This design was run with modified .lib files in place of the original ASAP7 PDK's. Gate delays, capacitances and power were changed (see the excerpt below), so these are not the results of the original ASAP7. The PDK's .lef, .gds and wire RC files are unchanged.

==> config.mk <==
export PLATFORM = asap7
export DESIGN_NAME = gen_burst_ctrl
export DESIGN_NICKNAME = d
export VERILOG_FILES = /design/src/rtl/gen_burst_ctrl.sv
export SDC_FILE = /design/constraint.sdc
export NUM_CORES = 1
export LEC_CHECK = 0
export BC_NLDM_LIB_FILES = /design/modified/asap7sc7p5t_AO_RVT_FF_nldm_211120.lib /design/modified/asap7sc7p5t_INVBUF_RVT_FF_nldm_220122.lib /design/modified/asap7sc7p5t_OA_RVT_FF_nldm_211120.lib /design/modified/asap7sc7p5t_SIMPLE_RVT_FF_nldm_211120.lib /design/modified/asap7sc7p5t_SEQ_RVT_FF_nldm_220123.lib
export BUFFER_PORTS_ARGS = -buffer_cell BUFx2_ASAP7_75t_R
export CORE_ASPECT_RATIO = 0.5
export CORE_MARGIN = 2.5
export CORE_UTILIZATION = 50
export CORNER = BC
export DETAILED_ROUTE_END_ITERATION = 8
export PLACE_DENSITY_LB_ADDON = 0.25
export SLEW_MARGIN = 25
export SYNTH_ARGS = -nofsm -noshare
export SYNTH_HDL_FRONTEND = slang
export SYNTH_SLANG_ARGS = --single-unit
==> constraint.sdc <==
# times in ps, capacitances in fF
create_clock -name clk -period 216 [get_ports clk]
set_input_delay 32.4 -clock clk [delete_from_list [all_inputs] [get_ports clk]]
set_output_delay 32.4 -clock clk [all_outputs]
set_load 0.5 [all_outputs]
==> src/rtl/gen_burst_ctrl.sv <==
// Burst sequencer for the LUT function generator: config/clear strobes, then
// rate-divided sample writes into the downstream FIFO with full backpressure.
module gen_burst_ctrl #(
  parameter int AMP_W = 8,
  parameter int CNT_W = 16,
  parameter int DIV_W = 8
) (
  input  logic             clk,
  input  logic             rst,
  input  logic             start_i,
  input  logic             stop_i,
  input  logic [1:0]       sel_i,
  input  logic [AMP_W-1:0] amp_i,
  input  logic [CNT_W-1:0] burst_len_i,
  input  logic [DIV_W-1:0] rate_div_i,
  input  logic             fifo_full_i,
  output logic [1:0]       sel_o,
  output logic [AMP_W-1:0] amp_o,
  output logic             enh_config_o,
  output logic             en_config_amp_o,
  output logic             clrh_addr_o,
  output logic             enh_gen_o,
  output logic             wr_en_o,
  output logic             busy_o,
  output logic             done_o
);

  typedef enum logic [2:0] {IDLE, CONFIG, CLEAR, GEN, DONE} state_e;

  state_e           state_q, state_d;
  logic [1:0]       sel_q, sel_d;
  logic [AMP_W-1:0] amp_q, amp_d;
  logic [CNT_W-1:0] burst_len_q, burst_len_d;
  logic [CNT_W-1:0] sample_cnt_q, sample_cnt_d;
  logic [DIV_W-1:0] rate_div_q, rate_div_d;
  logic [DIV_W-1:0] div_cnt_q, div_cnt_d;
  logic             write;

  // A write needs the divider expired, room downstream, and no abort this cycle.
  assign write = (state_q == GEN) && (div_cnt_q == '0) && !fifo_full_i && !stop_i;

  always_ff @(posedge clk or posedge rst) begin
    if (rst) begin
      state_q      <= IDLE;
      sel_q        <= '0;
      amp_q        <= '0;
      burst_len_q  <= '0;
      sample_cnt_q <= '0;
      rate_div_q   <= '0;
      div_cnt_q    <= '0;
    end else begin
      state_q      <= state_d;
      sel_q        <= sel_d;
      amp_q        <= amp_d;
      burst_len_q  <= burst_len_d;
      sample_cnt_q <= sample_cnt_d;
      rate_div_q   <= rate_div_d;
      div_cnt_q    <= div_cnt_d;
    end
  end

  always_comb begin
    state_d      = state_q;
    sel_d        = sel_q;
    amp_d        = amp_q;
    burst_len_d  = burst_len_q;
    sample_cnt_d = sample_cnt_q;
    rate_div_d   = rate_div_q;
    div_cnt_d    = div_cnt_q;
    unique case (state_q)
      IDLE: if (start_i) begin
        sel_d       = sel_i;
        amp_d       = amp_i;
        burst_len_d = burst_len_i;
        rate_div_d  = rate_div_i;
        state_d     = CONFIG;
      end
      CONFIG: state_d = stop_i ? IDLE : CLEAR;
      CLEAR: begin
        sample_cnt_d = '0;
        div_cnt_d    = '0;
        state_d      = stop_i ? IDLE : GEN;
      end
      GEN: begin
        if (stop_i) begin
          state_d = IDLE;
        end else if (write) begin
          sample_cnt_d = sample_cnt_q + CNT_W'(1);
          div_cnt_d    = rate_div_q;
          // burst_len of zero means run until stopped; the counter just wraps
          if (burst_len_q != '0 && sample_cnt_d == burst_len_q) state_d = DONE;
        end else if (div_cnt_q != '0) begin
          div_cnt_d = div_cnt_q - DIV_W'(1);
        end
      end
      DONE: state_d = IDLE;
      default: state_d = IDLE;
    endcase
  end

  always_comb begin
    sel_o           = sel_q;
    amp_o           = amp_q;
    enh_config_o    = (state_q == CONFIG) && !stop_i;
    en_config_amp_o = (state_q == CONFIG) && !stop_i;
    clrh_addr_o     = (state_q == CLEAR) && !stop_i;
    enh_gen_o       = write;
    wr_en_o         = write;
    busy_o          = (state_q != IDLE);
    done_o          = (state_q == DONE);
  end

endmodule

==> asap7_excerpts/config.mk <==
# From asap7/config.mk (excerpt)
# A value set with ?= is a default, which the design's own settings replace.
export DONT_USE_CELLS          = *x1p*_ASAP7* *xp*_ASAP7*
export DONT_USE_CELLS          += SDF* ICG*
export IO_PLACER_H             ?= M4
export IO_PLACER_V             ?= M5
export PLACE_DENSITY ?= 0.60
export MIN_ROUTING_LAYER       ?= M2
export MIN_CLK_ROUTING_LAYER   ?= M4
export MAX_ROUTING_LAYER       ?= M7
==> asap7_excerpts/tech.lef <==
# From asap7/lef/asap7_tech_1x_201209.lef (excerpt)
LAYER M1
  TYPE ROUTING ;
  DIRECTION VERTICAL ;
  PITCH 0.036 ;
  WIDTH 0.018 ;
END M1
LAYER M2
  TYPE ROUTING ;
  DIRECTION HORIZONTAL ;
  WIDTH 0.018 ;
  PITCH 0.045 0.036 ;
END M2
LAYER M3
  TYPE ROUTING ;
  DIRECTION VERTICAL ;
  PITCH 0.036 ;
  WIDTH 0.018 ;
END M3
LAYER M4
  TYPE ROUTING ;
  DIRECTION HORIZONTAL ;
  PITCH 0.048 ;
  WIDTH 0.024 ;
END M4
LAYER M5
  TYPE ROUTING ;
  DIRECTION VERTICAL ;
  PITCH 0.048 ;
  WIDTH 0.024 ;
END M5
LAYER M6
  TYPE ROUTING ;
  DIRECTION HORIZONTAL ;
  PITCH 0.064 ;
  WIDTH 0.032 ;
END M6
LAYER M7
  TYPE ROUTING ;
  DIRECTION VERTICAL ;
  PITCH 0.064 ;
  WIDTH 0.032 ;
  TYPE ROUTING ;
  DIRECTION VERTICAL ;
END M7
# From asap7/lef/asap7sc7p5t_28_R_1x_220121a.lef (excerpt)
SITE asap7sc7p5t
  CLASS CORE ;
  SIZE 0.054 BY 0.270 ;
END asap7sc7p5t
==> asap7_excerpts/setRC.tcl <==
# From asap7/setRC.tcl (excerpt)
# Resistance in kohm and capacitance in fF, per um of wire. Final timing uses extracted values instead.
set_layer_rc -layer M2 -resistance 4.62311E-02 -capacitance 1.84542E-01
set_layer_rc -layer M3 -resistance 3.63251E-02 -capacitance 1.53955E-01
set_layer_rc -layer M4 -resistance 2.03083E-02 -capacitance 1.89434E-01
set_layer_rc -layer M5 -resistance 1.93005E-02 -capacitance 1.71593E-01
set_layer_rc -layer M6 -resistance 1.18619E-02 -capacitance 1.76146E-01
set_layer_rc -layer M7 -resistance 1.25311E-02 -capacitance 1.47030E-01
set_wire_rc -signal -resistance 3.23151E-02 -capacitance 1.73323E-01
set_wire_rc -clock -resistance 5.13971E-02 -capacitance 1.44549E-01
==> asap7_excerpts/modified/cells.lib <==
/* Modified .lib (not the original ASAP7 values) */
/* An excerpt, not the whole library; the values are the modified ones that the flow read. It holds,
   for a selection of cell families, the type with the most instances after synthesis (run 1). Some
   cells of the worst setup path after synthesis (run 1) are included. Some of that path's arcs have
   their delay table, with only the index points near the path's slews and loads. Where several
   tables fit an arc's edges, the slowest sets its delay; tables that set no delay on this path are
   left out. The other tables are samples, cut to their first index points. All files have the units
   and conditions of the first. Everything else is left out. */
/* /design/modified/asap7sc7p5t_AO_RVT_FF_nldm_211120.lib (modified) */
library (asap7sc7p5t_AO_RVT_FF_nldm_211120) {
  delay_model : table_lookup;
  capacitive_load_unit (1,ff);
  leakage_power_unit : "1pW";
  time_unit : "1ps";
  voltage_unit : "1V";
  nom_voltage : 0.77;
  lu_table_template (delay_template_7x7_x1) {
    variable_1 : input_net_transition;
    variable_2 : total_output_net_capacitance;
  }
  power_lut_template (power_template_7x7_x1) {
    variable_1 : input_transition_time;
    variable_2 : total_output_net_capacitance;
  }
  cell (AO21x1_ASAP7_75t_R) {
    area : 0.08748;
    leakage_power () {
      value : 39.3672;
    }
    pin (Y) {
      direction : output;
      function : "(A1 * A2) + (B)";
      max_capacitance : 46.08;
      internal_power () {
        related_pin : "B";
        when : "(!A1 * !A2)";
        rise_power (power_template_7x7_x1) {
          index_1 ("5, 10");
          index_2 ("0.72, 1.44");
          values ( \
            "0.139511, 0.146074", \
            "0.132812, 0.138212" \
          );
        }
      }
    }
    pin (A1) {
      direction : input;
      capacitance : 0.78741;
    }
    pin (A2) {
      direction : input;
      capacitance : 0.8054;
    }
    pin (B) {
      direction : input;
      capacitance : 0.805768;
    }
  }
  cell (AO21x2_ASAP7_75t_R) {
    area : 0.10206;
    pin (Y) {
      direction : output;
      function : "(A1 * A2) + (B)";
      max_capacitance : 92.16;
      timing () {
        related_pin : "B";
        timing_sense : positive_unate;
        timing_type : combinational;
        when : "(!A1 * A2)";
        cell_rise (delay_template_7x7_x1) {
          index_1 ("5, 10, 20");
          index_2 ("1.44, 2.88");
          values ( \
            "11.9407, 14.2265", \
            "13.5301, 15.814", \
            "16.1362, 18.448" \
          );
        }
      }
      timing () {
        related_pin : "B";
        timing_sense : positive_unate;
        timing_type : combinational;
        when : "(!A1 * !A2)";
        cell_rise (delay_template_7x7_x1) {
          index_1 ("5, 10, 20");
          index_2 ("1.44, 2.88, 5.76");
          values ( \
            "11.9151, 14.1388, 18.2008", \
            "13.4578, 15.671, 19.7531", \
            "16.1623, 18.3638, 22.4434" \
          );
        }
      }
    }
    pin (A1) {
      direction : input;
      capacitance : 0.786936;
    }
    pin (A2) {
      direction : input;
      capacitance : 0.807159;
    }
    pin (B) {
      direction : input;
      capacitance : 0.80748;
    }
  }
}
/* /design/modified/asap7sc7p5t_INVBUF_RVT_FF_nldm_220122.lib (modified) */
library (asap7sc7p5t_INVBUF_RVT_FF_nldm_211120) {
  lu_table_template (delay_template_7x7_x1) {
    variable_1 : input_net_transition;
    variable_2 : total_output_net_capacitance;
  }
  cell (BUFx2_ASAP7_75t_R) {
    area : 0.0729;
    leakage_power () {
      value : 40.8799;
    }
    pin (Y) {
      direction : output;
      function : "A";
      max_capacitance : 92.16;
    }
    pin (A) {
      direction : input;
      capacitance : 0.628976;
    }
  }
  cell (BUFx6f_ASAP7_75t_R) {
    area : 0.1458;
    pin (Y) {
      direction : output;
      function : "A";
      max_capacitance : 184.32;
      timing () {
        related_pin : "A";
        timing_sense : positive_unate;
        timing_type : combinational;
        cell_rise (delay_template_7x7_x1) {
          index_1 ("5, 10");
          index_2 ("5.76, 11.52");
          values ( \
            "8.24211, 10.1221", \
            "9.24499, 11.1087" \
          );
        }
      }
    }
    pin (A) {
      direction : input;
      capacitance : 1.45314;
    }
  }
  cell (INVx1_ASAP7_75t_R) {
    area : 0.04374;
    leakage_power () {
      value : 16.6343;
    }
    pin (Y) {
      direction : output;
      function : "!A";
      max_capacitance : 46.08;
      timing () {
        related_pin : "A";
        timing_sense : negative_unate;
        timing_type : combinational;
        cell_rise (delay_template_7x7_x1) {
          index_1 ("5, 10, 20");
          index_2 ("0.72, 1.44");
          values ( \
            "3.34624, 4.6186", \
            "4.2985, 5.70207", \
            "5.64612, 7.51049" \
          );
        }
      }
    }
    pin (A) {
      direction : input;
      capacitance : 1.02557;
    }
  }
}
/* /design/modified/asap7sc7p5t_OA_RVT_FF_nldm_211120.lib (modified) */
library (asap7sc7p5t_OA_RVT_FF_nldm_211120) {
  lu_table_template (delay_template_7x7_x1) {
    variable_1 : input_net_transition;
    variable_2 : total_output_net_capacitance;
  }
  power_lut_template (power_template_7x7_x1) {
    variable_1 : input_transition_time;
    variable_2 : total_output_net_capacitance;
  }
  cell (OA21x2_ASAP7_75t_R) {
    area : 0.10206;
    leakage_power () {
      value : 100.634;
    }
    pin (Y) {
      direction : output;
      function : "(A1 * B) + (A2 * B)";
      max_capacitance : 92.16;
      timing () {
        related_pin : "A1";
        timing_sense : positive_unate;
        timing_type : combinational;
        cell_rise (delay_template_7x7_x1) {
          index_1 ("5, 10");
          index_2 ("1.44, 2.88, 5.76");
          values ( \
            "10.8883, 12.65, 15.6676", \
            "11.9057, 13.6678, 16.6831" \
          );
        }
      }
      internal_power () {
        related_pin : "B";
        when : "(!A1 * A2)";
        rise_power (power_template_7x7_x1) {
          index_1 ("5, 10");
          index_2 ("1.44, 2.88");
          values ( \
            "0.437778, 0.458037", \
            "0.425882, 0.444797" \
          );
        }
      }
    }
    pin (A1) {
      direction : input;
      capacitance : 0.871883;
    }
    pin (A2) {
      direction : input;
      capacitance : 0.914371;
    }
    pin (B) {
      direction : input;
      capacitance : 0.897213;
    }
  }
}
/* /design/modified/asap7sc7p5t_SIMPLE_RVT_FF_nldm_211120.lib (modified) */
library (asap7sc7p5t_SIMPLE_RVT_FF_nldm_250407) {
  lu_table_template (delay_template_7x7) {
    variable_1 : input_net_transition;
    variable_2 : total_output_net_capacitance;
  }
  cell (AND3x1_ASAP7_75t_R) {
    area : 0.08748;
    cell_leakage_power : 43.848;
    leakage_power () {
      value : 43.848;
    }
    pin (Y) {
      direction : output;
      function : "(A * B * C)";
      max_capacitance : 46.08;
    }
    pin (A) {
      direction : input;
      capacitance : 0.666388;
    }
    pin (B) {
      direction : input;
      capacitance : 0.624696;
    }
    pin (C) {
      direction : input;
      capacitance : 0.658325;
    }
  }
  cell (AND5x1_ASAP7_75t_R) {
    area : 0.11664;
    pin (Y) {
      direction : output;
      function : "(A * B * C * D * E)";
      max_capacitance : 368.64;
      timing () {
        related_pin : "D";
        timing_sense : positive_unate;
        timing_type : combinational;
        cell_rise (delay_template_7x7) {
          index_1 ("5, 10, 20");
          index_2 ("5.76, 11.52");
          values ( \
            "50.2146, 68.8381", \
            "51.1088, 69.7505", \
            "52.6578, 71.2758" \
          );
        }
      }
    }
    pin (A) {
      direction : input;
      capacitance : 0.577097;
    }
    pin (B) {
      direction : input;
      capacitance : 0.53146;
    }
    pin (C) {
      direction : input;
      capacitance : 0.530019;
    }
    pin (D) {
      direction : input;
      capacitance : 0.52969;
    }
    pin (E) {
      direction : input;
      capacitance : 0.571613;
    }
  }
  cell (NAND2x1_ASAP7_75t_R) {
    area : 0.08748;
    cell_leakage_power : 35.0509;
    leakage_power () {
      value : 35.0509;
    }
    pin (Y) {
      direction : output;
      function : "(!A) + (!B)";
      max_capacitance : 46.08;
      timing () {
        related_pin : "A";
        timing_sense : negative_unate;
        timing_type : combinational;
        cell_rise (delay_template_7x7) {
          index_1 ("5, 10, 20");
          index_2 ("0.72, 1.44");
          values ( \
            "5.19581, 6.53732", \
            "6.29397, 7.64349", \
            "8.23718, 9.8429" \
          );
        }
      }
    }
    pin (A) {
      direction : input;
      capacitance : 1.35951;
    }
    pin (B) {
      direction : input;
      capacitance : 1.36149;
    }
  }
  cell (NOR2x1_ASAP7_75t_R) {
    area : 0.08748;
    cell_leakage_power : 20.1841;
    leakage_power () {
      value : 20.1841;
    }
    pin (Y) {
      direction : output;
      function : "(!A * !B)";
      max_capacitance : 46.08;
      timing () {
        related_pin : "A";
        timing_sense : negative_unate;
        timing_type : combinational;
        cell_rise (delay_template_7x7) {
          index_1 ("5, 10, 20");
          index_2 ("0.72, 1.44");
          values ( \
            "4.59917, 5.87965", \
            "5.42528, 6.74663", \
            "6.48957, 8.06499" \
          );
        }
      }
    }
    pin (A) {
      direction : input;
      capacitance : 1.28554;
    }
    pin (B) {
      direction : input;
      capacitance : 1.30294;
    }
  }
  cell (OR2x2_ASAP7_75t_R) {
    area : 0.08748;
    pin (Y) {
      direction : output;
      function : "(A) + (B)";
      max_capacitance : 92.16;
      timing () {
        related_pin : "B";
        timing_sense : positive_unate;
        timing_type : combinational;
        cell_rise (delay_template_7x7) {
          index_1 ("10, 20, 40, 80");
          index_2 ("1.44, 2.88");
          values ( \
            "9.17623, 10.607", \
            "10.8698, 12.2989", \
            "13.2268, 14.6945", \
            "16.3298, 17.867" \
          );
        }
      }
    }
    pin (A) {
      direction : input;
      capacitance : 0.792284;
    }
    pin (B) {
      direction : input;
      capacitance : 0.789418;
    }
  }
  cell (OR4x1_ASAP7_75t_R) {
    area : 0.10206;
    cell_leakage_power : 58.7295;
    leakage_power () {
      value : 58.7295;
    }
    pin (Y) {
      direction : output;
      function : "(A) + (B) + (C) + (D)";
      max_capacitance : 46.08;
    }
    pin (A) {
      direction : input;
      capacitance : 0.906563;
    }
    pin (B) {
      direction : input;
      capacitance : 0.84683;
    }
    pin (C) {
      direction : input;
      capacitance : 0.845021;
    }
    pin (D) {
      direction : input;
      capacitance : 0.870011;
    }
  }
  cell (TIEHIx1_ASAP7_75t_R) {
    area : 0.04374;
    cell_leakage_power : 0.657283;
    leakage_power () {
      value : 0.657283;
    }
    pin (H) {
      direction : output;
      function : "1";
    }
  }
  cell (XNOR2x2_ASAP7_75t_R) {
    area : 0.16038;
    cell_leakage_power : 104.968;
    leakage_power () {
      value : 104.968;
    }
    pin (Y) {
      direction : output;
      function : "(A * B) + (!A * !B)";
      max_capacitance : 92.16;
      timing () {
        related_pin : "A";
        timing_sense : non_unate;
        timing_type : combinational;
        cell_rise (delay_template_7x7) {
          index_1 ("5, 10");
          index_2 ("1.44, 2.88");
          values ( \
            "20.7353, 23.0027", \
            "21.8907, 24.1635" \
          );
        }
      }
    }
    pin (A) {
      direction : input;
      capacitance : 1.24458;
    }
    pin (B) {
      direction : input;
      capacitance : 1.16649;
    }
  }
}
/* /design/modified/asap7sc7p5t_SEQ_RVT_FF_nldm_220123.lib (modified) */
library (asap7sc7p5t_SEQ_RVT_FF_nldm_220123) {
  lu_table_template (delay_template_7x7) {
    variable_1 : input_net_transition;
    variable_2 : total_output_net_capacitance;
  }
  power_lut_template (passive_power_template_7x1) {
    variable_1 : input_transition_time;
  }
  cell (DFFASRHQNx1_ASAP7_75t_R) {
    area : 0.37908;
    leakage_power () {
      value : 110.589;
    }
    pin (QN) {
      direction : output;
      function : "IQN";
      max_capacitance : 46.08;
      timing () {
        related_pin : "CLK";
        timing_sense : non_unate;
        timing_type : rising_edge;
        cell_rise (delay_template_7x7) {
          index_1 ("5, 10");
          index_2 ("2.88, 5.76");
          values ( \
            "35.1921, 42.5474", \
            "36.3534, 43.7071" \
          );
        }
      }
    }
    pin (CLK) {
      direction : input;
      capacitance : 0.714476;
      internal_power () {
        when : "(!D * !RESETN * !SETN * !QN)";
        rise_power (passive_power_template_7x1) {
          index_1 ("5, 10, 20");
          values ( \
            "0.36795, 0.362626, 0.357469" \
          );
        }
      }
    }
    pin (D) {
      direction : input;
      capacitance : 0.885269;
    }
    pin (RESETN) {
      direction : input;
      capacitance : 1.14013;
    }
    pin (SETN) {
      direction : input;
      capacitance : 1.65353;
    }
    ff (IQN,IQNN) {
      clear : "!SETN";
      clocked_on : "CLK";
      next_state : "!D";
      preset : "!RESETN";
    }
  }
}
(results with the modified .lib)
# The excerpt's cells in the synthesized netlist (run 1)
# cell_type count area_um2
set synth_cells_by_type {}
lappend synth_cells_by_type {DFFASRHQNx1 61 23.124}
lappend synth_cells_by_type {INVx1 42 1.837}
lappend synth_cells_by_type {OA21x2 39 3.980}
lappend synth_cells_by_type {AO21x1 38 3.324}
lappend synth_cells_by_type {NAND2x1 30 2.624}
lappend synth_cells_by_type {BUFx2 24 1.750}
lappend synth_cells_by_type {XNOR2x2 19 3.047}
lappend synth_cells_by_type {AND3x1 16 1.400}
lappend synth_cells_by_type {NOR2x1 10 0.875}
lappend synth_cells_by_type {OR4x1 7 0.714}
lappend synth_cells_by_type {AND5x1 6 0.700}
lappend synth_cells_by_type {OR2x2 6 0.525}
lappend synth_cells_by_type {BUFx6f 3 0.437}
lappend synth_cells_by_type {AO21x2 3 0.306}
lappend synth_cells_by_type {TIEHIx1 1 0.044}
lappend synth_cells_by_type {{types not in the excerpt (19)} 67 8.558}
lappend synth_cells_by_type {total 372 53.246}

# Cell delays on the worst setup path before layout (run 1)
# Ideal clock, no wire load.
dict set report synth_path_start {
  kind {reg-to-reg}
  launch_clk_at_ps 0.0
}
# cell_type pins edge_in_out input_transition_ps fanout output_load_fF cell_delay_ps
set synth_path_arcs {}
lappend synth_path_arcs {DFFASRHQNx1 {CLK -> QN} {rise -> rise} 0.0 4 3.68 36.1}
lappend synth_path_arcs {AND4x1 {B -> Y} {rise -> rise} 24.3 2 1.85 32.9}
lappend synth_path_arcs {AND3x4 {B -> Y} {rise -> rise} 20.2 4 5.45 30.6}
lappend synth_path_arcs {AND5x2 {C -> Y} {rise -> rise} 16.9 6 5.36 42.1}
lappend synth_path_arcs {OR2x2 {B -> Y} {rise -> rise} 27.9 1 1.45 11.8}
lappend synth_path_arcs {BUFx6f {A -> Y} {rise -> rise} 5.1 6 8.93 9.3}
lappend synth_path_arcs {AO21x2 {B -> Y} {rise -> rise} 7.9 2 1.98 13.7}
lappend synth_path_arcs {AND5x1 {D -> Y} {rise -> rise} 10.3 1 0.80 35.1}
lappend synth_path_arcs {AO21x2 {B -> Y} {rise -> rise} 15.2 1 0.89 14.0}
dict set report synth_path_end {
  arrival_ps 225.7
  t_required_ps 204.8
  setup_slack_ps -20.9
}

(results with the modified .lib)
==> impl_metrics.toml, run 1 <==
[global_route]
grt_remaining_overflow = 0
grt_max_degree = 40
groute.usage.overall_pct = 5.790
grt_pass1_vias = 3616
grt_first_pass_wirelength_um = 1800

[route]
drt_iter0_markers = 77
firstDrtPassIters = 4
viasPerCell = 6.892
drc_errors = 0
wl_per_cell_um = 2.012
num_vias = 3942
ant_nets = 0
postRouteWirelength_um = 1151

[clock_tree]
cts_tree = "built"
htreeDepth = 3
clock_latency_ps = 30
path_clk_slew_ps = 13
cts_buffer_depth = 2
clockRootBuffer = "BUFx4"
cts_buffers = 9
clkSinkCount = 61

[run]
max-cap-violations = 0

[setup_path]
crit_fanout = 4
path_cells = "AND4x1 -> AND3x4 -> NAND2x2 -> OR3x1 -> BUFx6f -> INVx8 -> AND5x2 -> AND5x2 -> AOI21x1 -> OR3x2"
critPathTopFamily = "simple AND/OR/NAND/NOR gates"
cp_data_required_time_ps = 243
slowest_stage = "DFFASRHQNx1"
cp-end-kind = "flop"
start_kind = "flop"
arrival_ps = 242
cp-startpoint = "div_cnt_q[5]$_DFFE_PP0P_"
path_common_cell = "AND5x2"
timing.rr.start = "div_cnt_q[5]$_DFFE_PP0P_"
path_class = "flop to flop"
timing.critical_path.buf_inv = 2
crit_path_max_incr_delay_ps = 33

[yosys]
synth_area_um2 = 53.25
ys_warn_count = 1
yosys.cell_types.count = 34
synth_sequential_area_ratio_pct = 43.43
syn_area_per_cell_um2 = 0.1431
ys_ff_latch = 61
synthCells = 372
synth_area_leaders = "DFFASRHQNx1 (43%), OA21x2 (7.5%), AO21x1 (6.2%)"
synth_top_area_share_pct = 43.43
synth_top_area_cell = "DFFASRHQNx1"

[sta]
fin_ws_ps = 0.6773
tns_ps = 0
clock_skew_ps = 2.241
worst_pin_slew_ps = 107.8
fin_crit_sh_pct = 99.69
final_max_slew_viol_count = 0
setup-violations-final = 0
rsz0062_at_grt = "true"
max_freq_ghz = 4.644
final.min_clock_period_ps = 215.3
hold_viol = 0
slew_headroom_pct = 66.30

[hold_path]
hp-class = "input pin to flop"
min-delay-start = "burst_len_i[0]"

[power_and_ir_drop]
seq_power_share_pct = 24.0
p_sw_share_pct = 30.44
switching_power_mw = 1.043
vdd_drop_max_uv = 12360
p_clk_share_pct = 23.4
finalPower_mw = 3.425
combPwrFrac_pct = 52.6
p_int_mw = 2.382
power.density_nw_per_um2 = 51320
p_leak_nw = 21.67

[floorplanning]
dieArea_um2 = 240.9
io_pins = 56
num_rows = 26
initial_utilization_pct = 52.22
core_um2 = 102.0
die_width_um = 19.59
die_h_um = 12.30

[final_layout]
final_layout_size_suffix_gt1_share_pct = 39.23
fin_area_um2 = 66.73
final_nets = 554
antenna_cells = 0
area_delta_synth_final_pct = 25.33

[placement]
dpl-instance-area_um2 = 63.03
portBuffers = 55
dp_slack_ps = 0.6076
globalplace.congestion = 0.5790
post-dp-hpwl_um = 876.9

[run_status]
status = "completed"
## layout by cell type, fill, tap and decap left out, drive strengths merged
cell type / synthesis / final
AND4: 7 / 7
OR3: 8 / 8
TIEHI: 1 / 61
OA211: 1 / 1
OA21: 39 / 39
OR2: 6 / 6
INV: 43 / 43
AO22: 4 / 4
OAI22: 1 / 1
NOR2: 10 / 10
BUF: 27 / 115
XOR2: 6 / 6
OA22: 2 / 2
XNOR2: 19 / 19
AND3: 17 / 17
AO32: 5 / 5
DFFASRHQN: 61 / 61
AND5: 8 / 8
OAI21: 11 / 11
NOR3: 4 / 4
OR5: 2 / 2
AND2: 4 / 4
AOI21: 6 / 6
OR4: 7 / 7
NAND2: 31 / 31
OA31: 1 / 1
AO21: 41 / 41
## cells by family (layout without fill, tap and decap cells)
logic type                Yosys count  count (layout)  synth area share, %
DFF                                61              61                43.43
buffers and inverters              70             158                7.831
xor gates and xnor gates           25              25                7.530
AOI/OAI and AO/OA                 111             111                21.55
other                               1              61              0.08215
and+or+nand+nor                   104             104                19.58
## per-layer routing
metal / routed length [um] / GRT usage, %
M5: 69 / 2.729
M3: 515 / 10.68
M2: 433 / 12.86
M4: 132 / 2.069
M7: 0 / 0
M6: 0 / 0
## registers in the layout, summed over array words and instances, names as in the netlist
name and count:
sample_cnt_q 16, rate_div_q 8, sel_o 2, burst_len_q 16
amp_o 8, div_cnt_q 8, state_q 3
## cells in the mapped netlist, drive strengths merged
cell type  instances
XOR2               6
OAI22              1
OAI21             11
AO32               5
OA211              1
AO21              41
TIEHI              1
NAND2             31
OA22               2
OR3                8
NOR3               4
AND2               4
AND5               8
AND4               7
XNOR2             19
BUF               27
AOI21              6
OA21              39
OR4                7
OR2                6
AND3              17
OR5                2
NOR2              10
DFFASRHQN         61
AO22               4
OA31               1
INV               43
## final timing paths
| check | endpoint | slack (ps) | cells past startpoint |
|---|---|---|---|
| max | state_q[1]$_DFFE_PP0P_ | 0.7 | 10 |
| min | burst_len_q[0]$_DFFE_PP0P_ | 10 | 2 |
| max reg2reg | state_q[1]$_DFFE_PP0P_ | 0.7 | 10 |
| min reg2reg | sample_cnt_q[15]$_DFFE_PP0P_ | 36 | 1 |
| max in group asynchronous | sample_cnt_q[10]$_DFFE_PP0P_ | 138 | 3 |
| min in group asynchronous | amp_o[4]$_DFFE_PP0P_ | 25 | 2 |
## worst reg2reg max path, delay by kind of cell (launching register included)
family,cells,stage delay (ps)
buffers and inverters,2,15
and+or+nand+nor,7,154
DFF,1,33
AOI/OAI and AO/OA,1,10
## cell type report
type	count	area, um2
fillers	560	35.24
multi-input cells	240	26.26
flip-flops and latches	61	23.12
repair buffers	99	8.427
clock buffers	16	2.756
tie cells	61	2.668
inverters	43	1.983
well taps	52	1.516
## power groups by stage
stage / Clock (mW) / Sequential (mW) / Combinational (mW)
floorplan: 0 / 0.832 / 1.45
global placement: 0 / 0.834 / 1.74
detailed placement: 0 / 0.834 / 1.76
CTS: 0.803 / 0.823 / 1.78
global route: 0.819 / 0.831 / 1.86
finish: 0.802 / 0.820 / 1.80
## metrics by stage
| step | cells | hold slack (ps) | util [%] |
|---|---|---|---|
| final | 572 | 10.13 | 65.44 |
| after global routing | 572 | 8.000 | 65.44 |
| after CTS | 567 | 9.217 | 64.80 |
| after detailed placement | 549 | 34.83 | 61.81 |
| after global placement | 549 | 34.82 | 61.81 |
| after floorplan | 432 | 33.31 | - |
## repair_timing
| item | 4_1_cts | 5_1_grt |
|---|---|---|
| cloned | 0 | 1 |
| resized for setup | 2 | 6 |
| setup buffers | 2 | 4 |
| setup endpoints to repair | 6 | 9 |
| hold buffers | 0 | 0 |
| pin swaps | 4 | 10 |
Power figures use the tool's default switching activity.
==> run 2: changes to the inputs <==
--- a/config.mk
+++ b/config.mk
@@ -13,2 +13,3 @@
 export CORNER = BC
+export CTS_CLUSTER_SIZE = 16
 export DETAILED_ROUTE_END_ITERATION = 8
--- a/constraint.sdc
+++ b/constraint.sdc
@@ -4,2 +4,2 @@
 set_output_delay 32.4 -clock clk [all_outputs]
-set_load 0.5 [all_outputs]
+set_load 5 [all_outputs]
(results with the modified .lib)
==> run 2 against run 1 <==
Register-to-register slack barely moved. Critical path depth fell by 1. Worst hold slack improved by 0.27 ps. Global-route usage fell by 0.11 points. Routed wire length fell by 1.1%. Non-clock buffer count rose by 5. Clock power fell by 29%. Total power fell by 0.96%. Core utilization barely moved. Largest cell class unchanged.
==> impl_metrics.toml, run 2 (synthesized netlist as in run 1, its figures left out) <==
[setup_path]
critPathCapture = "div_cnt_q[5]$_DFFE_PP0P_"
cp-startpoint = "div_cnt_q[4]$_DFFE_PP0P_"
crit_fanout = 3
timing.rr.start = "div_cnt_q[4]$_DFFE_PP0P_"
start_kind = "flop"
path_class = "flop to flop"
r2r_setup_slack_ps = 0.2
arrival_ps = 235
cp-end-kind = "flop"
r2r_cells = 9
cp_data_required_time_ps = 236
r2r_end = "div_cnt_q[5]$_DFFE_PP0P_"

[power_and_ir_drop]
vdd_drop_max_uv = 11620
p_leak_nw = 21.86
power.density_nw_per_um2 = 50790
finalPower_mw = 3.392

[route]
num_vias = 3885
ant_nets = 0
dr_wl_m3_um = 528
drt_iter0_markers = 90
dr_wl_m4_um = 116
postRouteWirelength_um = 1138
drc_errors = 0
wl_per_cell_um = 1.979
wl_m2_um = 438
firstDrtPassIters = 5
viasPerCell = 6.757

[clock_tree]
path_clk_slew_ps = 12
htreeDepth = 3
clockRootBuffer = "BUFx4"
cts_tree = "built"
cts_buffers = 9
ctsHoldBuffers = 0
cts_buffer_depth = 2
clock_latency_ps = 30
clkSinkCount = 61

[floorplanning]
num_rows = 26
initial_utilization_pct = 52.22
die_width_um = 19.59
core_um2 = 102.0
dieArea_um2 = 240.9
io_pins = 56
die_h_um = 12.30

[sta]
slew_headroom_pct = 68.78
max_freq_ghz = 4.633
final.min_clock_period_ps = 215.8
fin_crit_sh_pct = 99.92
hold_viol = 0
final_max_slew_viol_count = 0
rsz0062_at_grt = "true"
setup-violations-final = 0
worst_pin_slew_ps = 99.91
clock_skew_ps = 2.133

[placement]
globalplace.congestion = 0.5634
portBuffers = 55
post-dp-hpwl_um = 844.5
dpl-instance-area_um2 = 63.32

[global_route]
grt_remaining_overflow = 0
grt_pass1_vias = 3558
grt_max_degree = 62
groute.usage.overall_pct = 5.679
grt_first_pass_wirelength_um = 1770

[hold_path]
hp-class = "input pin to flop"

[final_layout]
final_nets = 559
nFillCells = 550
final_core_util_pct = 65.48
top_regs = "burst_len_q x16, sample_cnt_q x16"
fin_area_um2 = 66.78
final_layout_size_suffix_gt1_share_pct = 39.96
area_delta_synth_final_pct = 25.41
antenna_cells = 0
most-common-layout-cells = "DFFASRHQNx1 (61), TIEHIx1 (61), BUFx2 (53)"

[run]
max-cap-violations = 0

[run_status]
status = "completed"
[run 2: cell types whose count changed in the layout (fill, tap and decap cells not counted)]
| cell | previous run | this run |
|---|---|---|
| AND5x1 | 4 | 3 |
| AND5x2 | 4 | 5 |
| AO22x1 | 4 | 3 |
| AO22x2 | 0 | 1 |
| BUFx12f | 1 | 2 |
| BUFx24 | 3 | 1 |
| BUFx3 | 39 | 41 |
| BUFx6f | 9 | 11 |
[run 2: power breakdown]
part	internal, mW	switching [mW]	total, mW
clock	0.380	0.190	0.570
sequential	0.673	0.151	0.824
combinational	1.22	0.778	2.00
total	2.27	1.12	3.39
[run 2: stage by stage]
| step | setup WS [ps] | std cells | setup TNS (ps) | hold slack [ps] |
|---|---|---|---|---|
| 6_report | 0.1769 | 575 | 0 | 10.40 |
| 5_1_grt | -3.457 | 575 | -13.89 | 8.899 |
| 4_1_cts | 0.3227 | 567 | 0 | 10.04 |
| 3_5_place_dp | 3.788 | 551 | 0 | 34.82 |
| 3_3_place_gp | 4.659 | 551 | 0 | 35.27 |
| 2_1_floorplan | -17.84 | 432 | -51.81 | 33.31 |
[run 2: critical path, stage by stage (launching register included)]
cell,delay [ps]
DFFASRHQNx1,33
AND4x1,34
AND3x4,29
BUFx6f,9
AND5x2,30
OR2x2,11
AO21x2,13
BUFx3,9
AND4x1,23
AO21x2,14
[run 2: how the worst min path moves through the flow]
stage / startpoint / endpoint / slack, ps / cells after the start
after global placement: sample_cnt_q[15]$_DFFE_PP0P_ / sample_cnt_q[15]$_DFFE_PP0P_ / 35 / 1
after global routing: sel_i[1] / sel_o[1]$_DFFE_PP0P_ / 9 / 2
final: burst_len_i[8] / burst_len_q[8]$_DFFE_PP0P_ / 10 / 2
after CTS: burst_len_i[8] / burst_len_q[8]$_DFFE_PP0P_ / 10 / 2
after detailed placement: sample_cnt_q[15]$_DFFE_PP0P_ / sample_cnt_q[15]$_DFFE_PP0P_ / 35 / 1
after floorplan: sample_cnt_q[15]$_DFFE_PP0P_ / sample_cnt_q[15]$_DFFE_PP0P_ / 33 / 1
[run 2: layout make-up]
cell class                 instances  area (um2)  share of cell area [%]
multi-input combinational        240       26.45                   39.61
sequential                        61       23.12                   34.63
timing repair buffer             104       9.156                   13.71
tie                               61       2.668                   3.996
inverter                          43       1.983                   2.969
clock buffer                      14       1.881                   2.817
tap                               52       1.516                   2.271
[run 2: repair_timing]
| action | 4_1_cts | 5_1_grt |
|---|---|---|
| pin swaps | 2 | 11 |
| setup buffers | 2 | 7 |
| setup endpoints to repair | 2 | 12 |
| cloned | 0 | 1 |
| gates resized for setup | 8 | 4 |
[run 2: layer usage]
layer,up-vias,track usage [%]
M7,-,0
M6,0,0
M5,2,2.271
M4,49,2.277
M3,232,10.52
M2,2104,12.69
M1,1498,-
==> run 3: changes to the inputs <==
- PLACE_DENSITY: not set -> 0.86
- PLACE_DENSITY_LB_ADDON: 0.25 -> not set
(results with the modified .lib)
==> run 3 against run 2 <==
The run now ends with negative setup slack unresolved. Global-route usage up 0.11 points. Via count up 4.1%. Die area unchanged. Worst hold slack worse by 1.2 ps. Clock power up 0.7%. Critical path depth unchanged. First-iteration DRC count up 97%. Largest cell class unchanged.
==> impl_metrics.toml, run 3 (synthesized netlist as in run 1, its figures left out) <==
[run_status]
status = "complete, but fails checks"
violations = "negative setup slack"

[route]
postRouteWirelength_um = 1156
wl_m2_um = 396
dr_wl_m4_um = 165
num_vias = 4044
wl_per_cell_um = 2.003
dr_wl_m3_um = 548
firstDrtPassIters = 4
ant_nets = 0
drt_iter0_markers = 177
drc_errors = 0
viasPerCell = 7.009

[global_route]
busiest_layer = "M2"
grtUsagem4_pct = 2.791
grt_pass1_vias = 3606
grt_use_m2_pct = 12.62
grt_remaining_overflow = 0
globalRoutem3Util_pct = 10.88
grt_first_pass_wirelength_um = 1801
groute.usage.overall_pct = 5.786
grt_max_degree = 62

[floorplanning]
io_pins = 56
die_h_um = 12.30
initial_utilization_pct = 52.22
die_width_um = 19.59
num_rows = 26
core_um2 = 102.0
dieArea_um2 = 240.9

[sta]
hold_ws_ps = 9.245
hold_viol = 0
clock_skew_ps = 2.620
fin_crit_sh_pct = 100.7
final_max_slew_viol_count = 0
setup-violations-final = 3
fin_ws_ps = -1.439
slew_headroom_pct = 53.66
max_freq_ghz = 4.599
rsz0062_at_grt = "true"
final.min_clock_period_ps = 217.4
worst_pin_slew_ps = 148.3

[power_and_ir_drop]
switching_power_mw = 1.161
power.density_nw_per_um2 = 50780
combPwrFrac_pct = 58.6
vdd_drop_max_uv = 11480
p_clk_share_pct = 16.9
p_sw_share_pct = 34.25
seq_power_share_pct = 24.5
finalPower_mw = 3.390
p_leak_nw = 21.83
p_int_mw = 2.229

[final_layout]
final_core_util_pct = 65.46
multi_input_area_um2 = 26.51
final_layout_size_suffix_gt1_share_pct = 40.38
area_delta_synth_final_pct = 25.36
final_nets = 559
nFillCells = 499
antenna_cells = 0
register_area_um2 = 23.12
top_regs = "burst_len_q x16, sample_cnt_q x16"
most-common-layout-cells = "DFFASRHQNx1 (61), TIEHIx1 (61), BUFx2 (54)"

[clock_tree]
clkSinkCount = 61
cts_buffers = 9
cts_tree = "built"
path_clk_slew_ps = 14
clock_latency_ps = 31
htreeDepth = 3
cts_buffer_depth = 2
clockRootBuffer = "BUFx4"

[setup_path]
crit_path_max_incr_delay_ps = 34
timing.rr.start = "div_cnt_q[4]$_DFFE_PP0P_"
cp_data_required_time_ps = 237
cp-startpoint = "div_cnt_q[4]$_DFFE_PP0P_"
arrival_ps = 239
path_class = "flop to flop"
start_kind = "flop"
crit_fanout = 2
cp-end-kind = "flop"
timing.critical_path.buf_inv = 2
critPathTopFamily = "simple AND/OR/NAND/NOR gates"
path_cells = "AND4x1 -> AND3x4 -> BUFx6f -> AND5x2 -> OR2x2 -> AO21x2 -> BUFx3 -> AND4x1 -> AO21x2"
cp.depth = 9
r2r_cells = 9
slowest_stage = "AND4x1"

[placement]
globalplace.congestion = 0.5786
post-dp-hpwl_um = 858.1
portBuffers = 55
dp_slack_ps = -1.773

[run]
max-cap-violations = 0

[hold_path]
hp-class = "input pin to flop"
min-delay-start = "burst_len_i[10]"
hold_depth = 2
run 3: changes by cell type in the layout (fill, tap and decap cells not counted), sizes merged:
| cell | delta |
|---|---|
| BUF | -2 |
| INV | +4 |
run 3: through the flow:
step | TNS [ps] | area [um2] | cells
floorplan | -51.81 | 56.24 | 432
global placement | 0 | 62.97 | 549
detailed placement | -3.076 | 62.97 | 549
CTS | -2.224 | 66.48 | 574
global route | -22.07 | 66.75 | 577
finish | -3.230 | 66.75 | 577
run 3: final timing paths:
path	to	slack, ps
max	div_cnt_q[5]$_DFFE_PP0P_	-1
min	burst_len_q[10]$_DFFE_PP0P_	9
max reg2reg	div_cnt_q[5]$_DFFE_PP0P_	-1
min reg2reg	div_cnt_q[7]$_DFFE_PP0P_	36
max in group asynchronous	sample_cnt_q[0]$_DFFE_PP0P_	153
min in group asynchronous	sel_o[0]$_DFFE_PP0P_	11
run 3: timing repair:
action	in CTS	in global routing
cloned	0	1
pin swaps	5	7
resized for setup	13	1
setup buffers	9	3
endpoints found under the setup margin	10	19
hold buffers	0	0
run 3: area by class of cell:
class	instances	area share [%]
Timing Repair Buffer	104	13.46
Tie cell	61	3.997
Inverter	43	2.971
Clock inverter	4	0.4806
Multi-Input combinational cell	240	39.71
Tap cell	52	2.272
Sequential cell	61	34.64
Clock buffer	12	2.468
run 3: layer usage:
metal,up-vias,part of all wire (%)
M7,-,0
M6,0,0
M5,0,4.0
M4,46,14
M3,307,47
M2,2191,34
M1,1500,-
run 3: power groups by stage:
stage,Clock [mW],Combinational [mW],Sequential (mW)
after floorplan,0,1.53,0.832
after global placement,0,1.80,0.838
after detailed placement,0,1.81,0.841
after CTS,0.574,1.95,0.829
after global routing,0.590,2.04,0.838
final,0.574,1.99,0.830
run 3: worst reg2reg max path: cells and delay by family, from the launching register on:
| family | cells | stage delay [ps] |
|---|---|---|
| AND/OR/NAND/NOR | 5 | 130 |
| flip-flops | 1 | 33 |
| AO/OA/AOI/OAI | 2 | 28 |
| buffers and inverters | 2 | 18 |
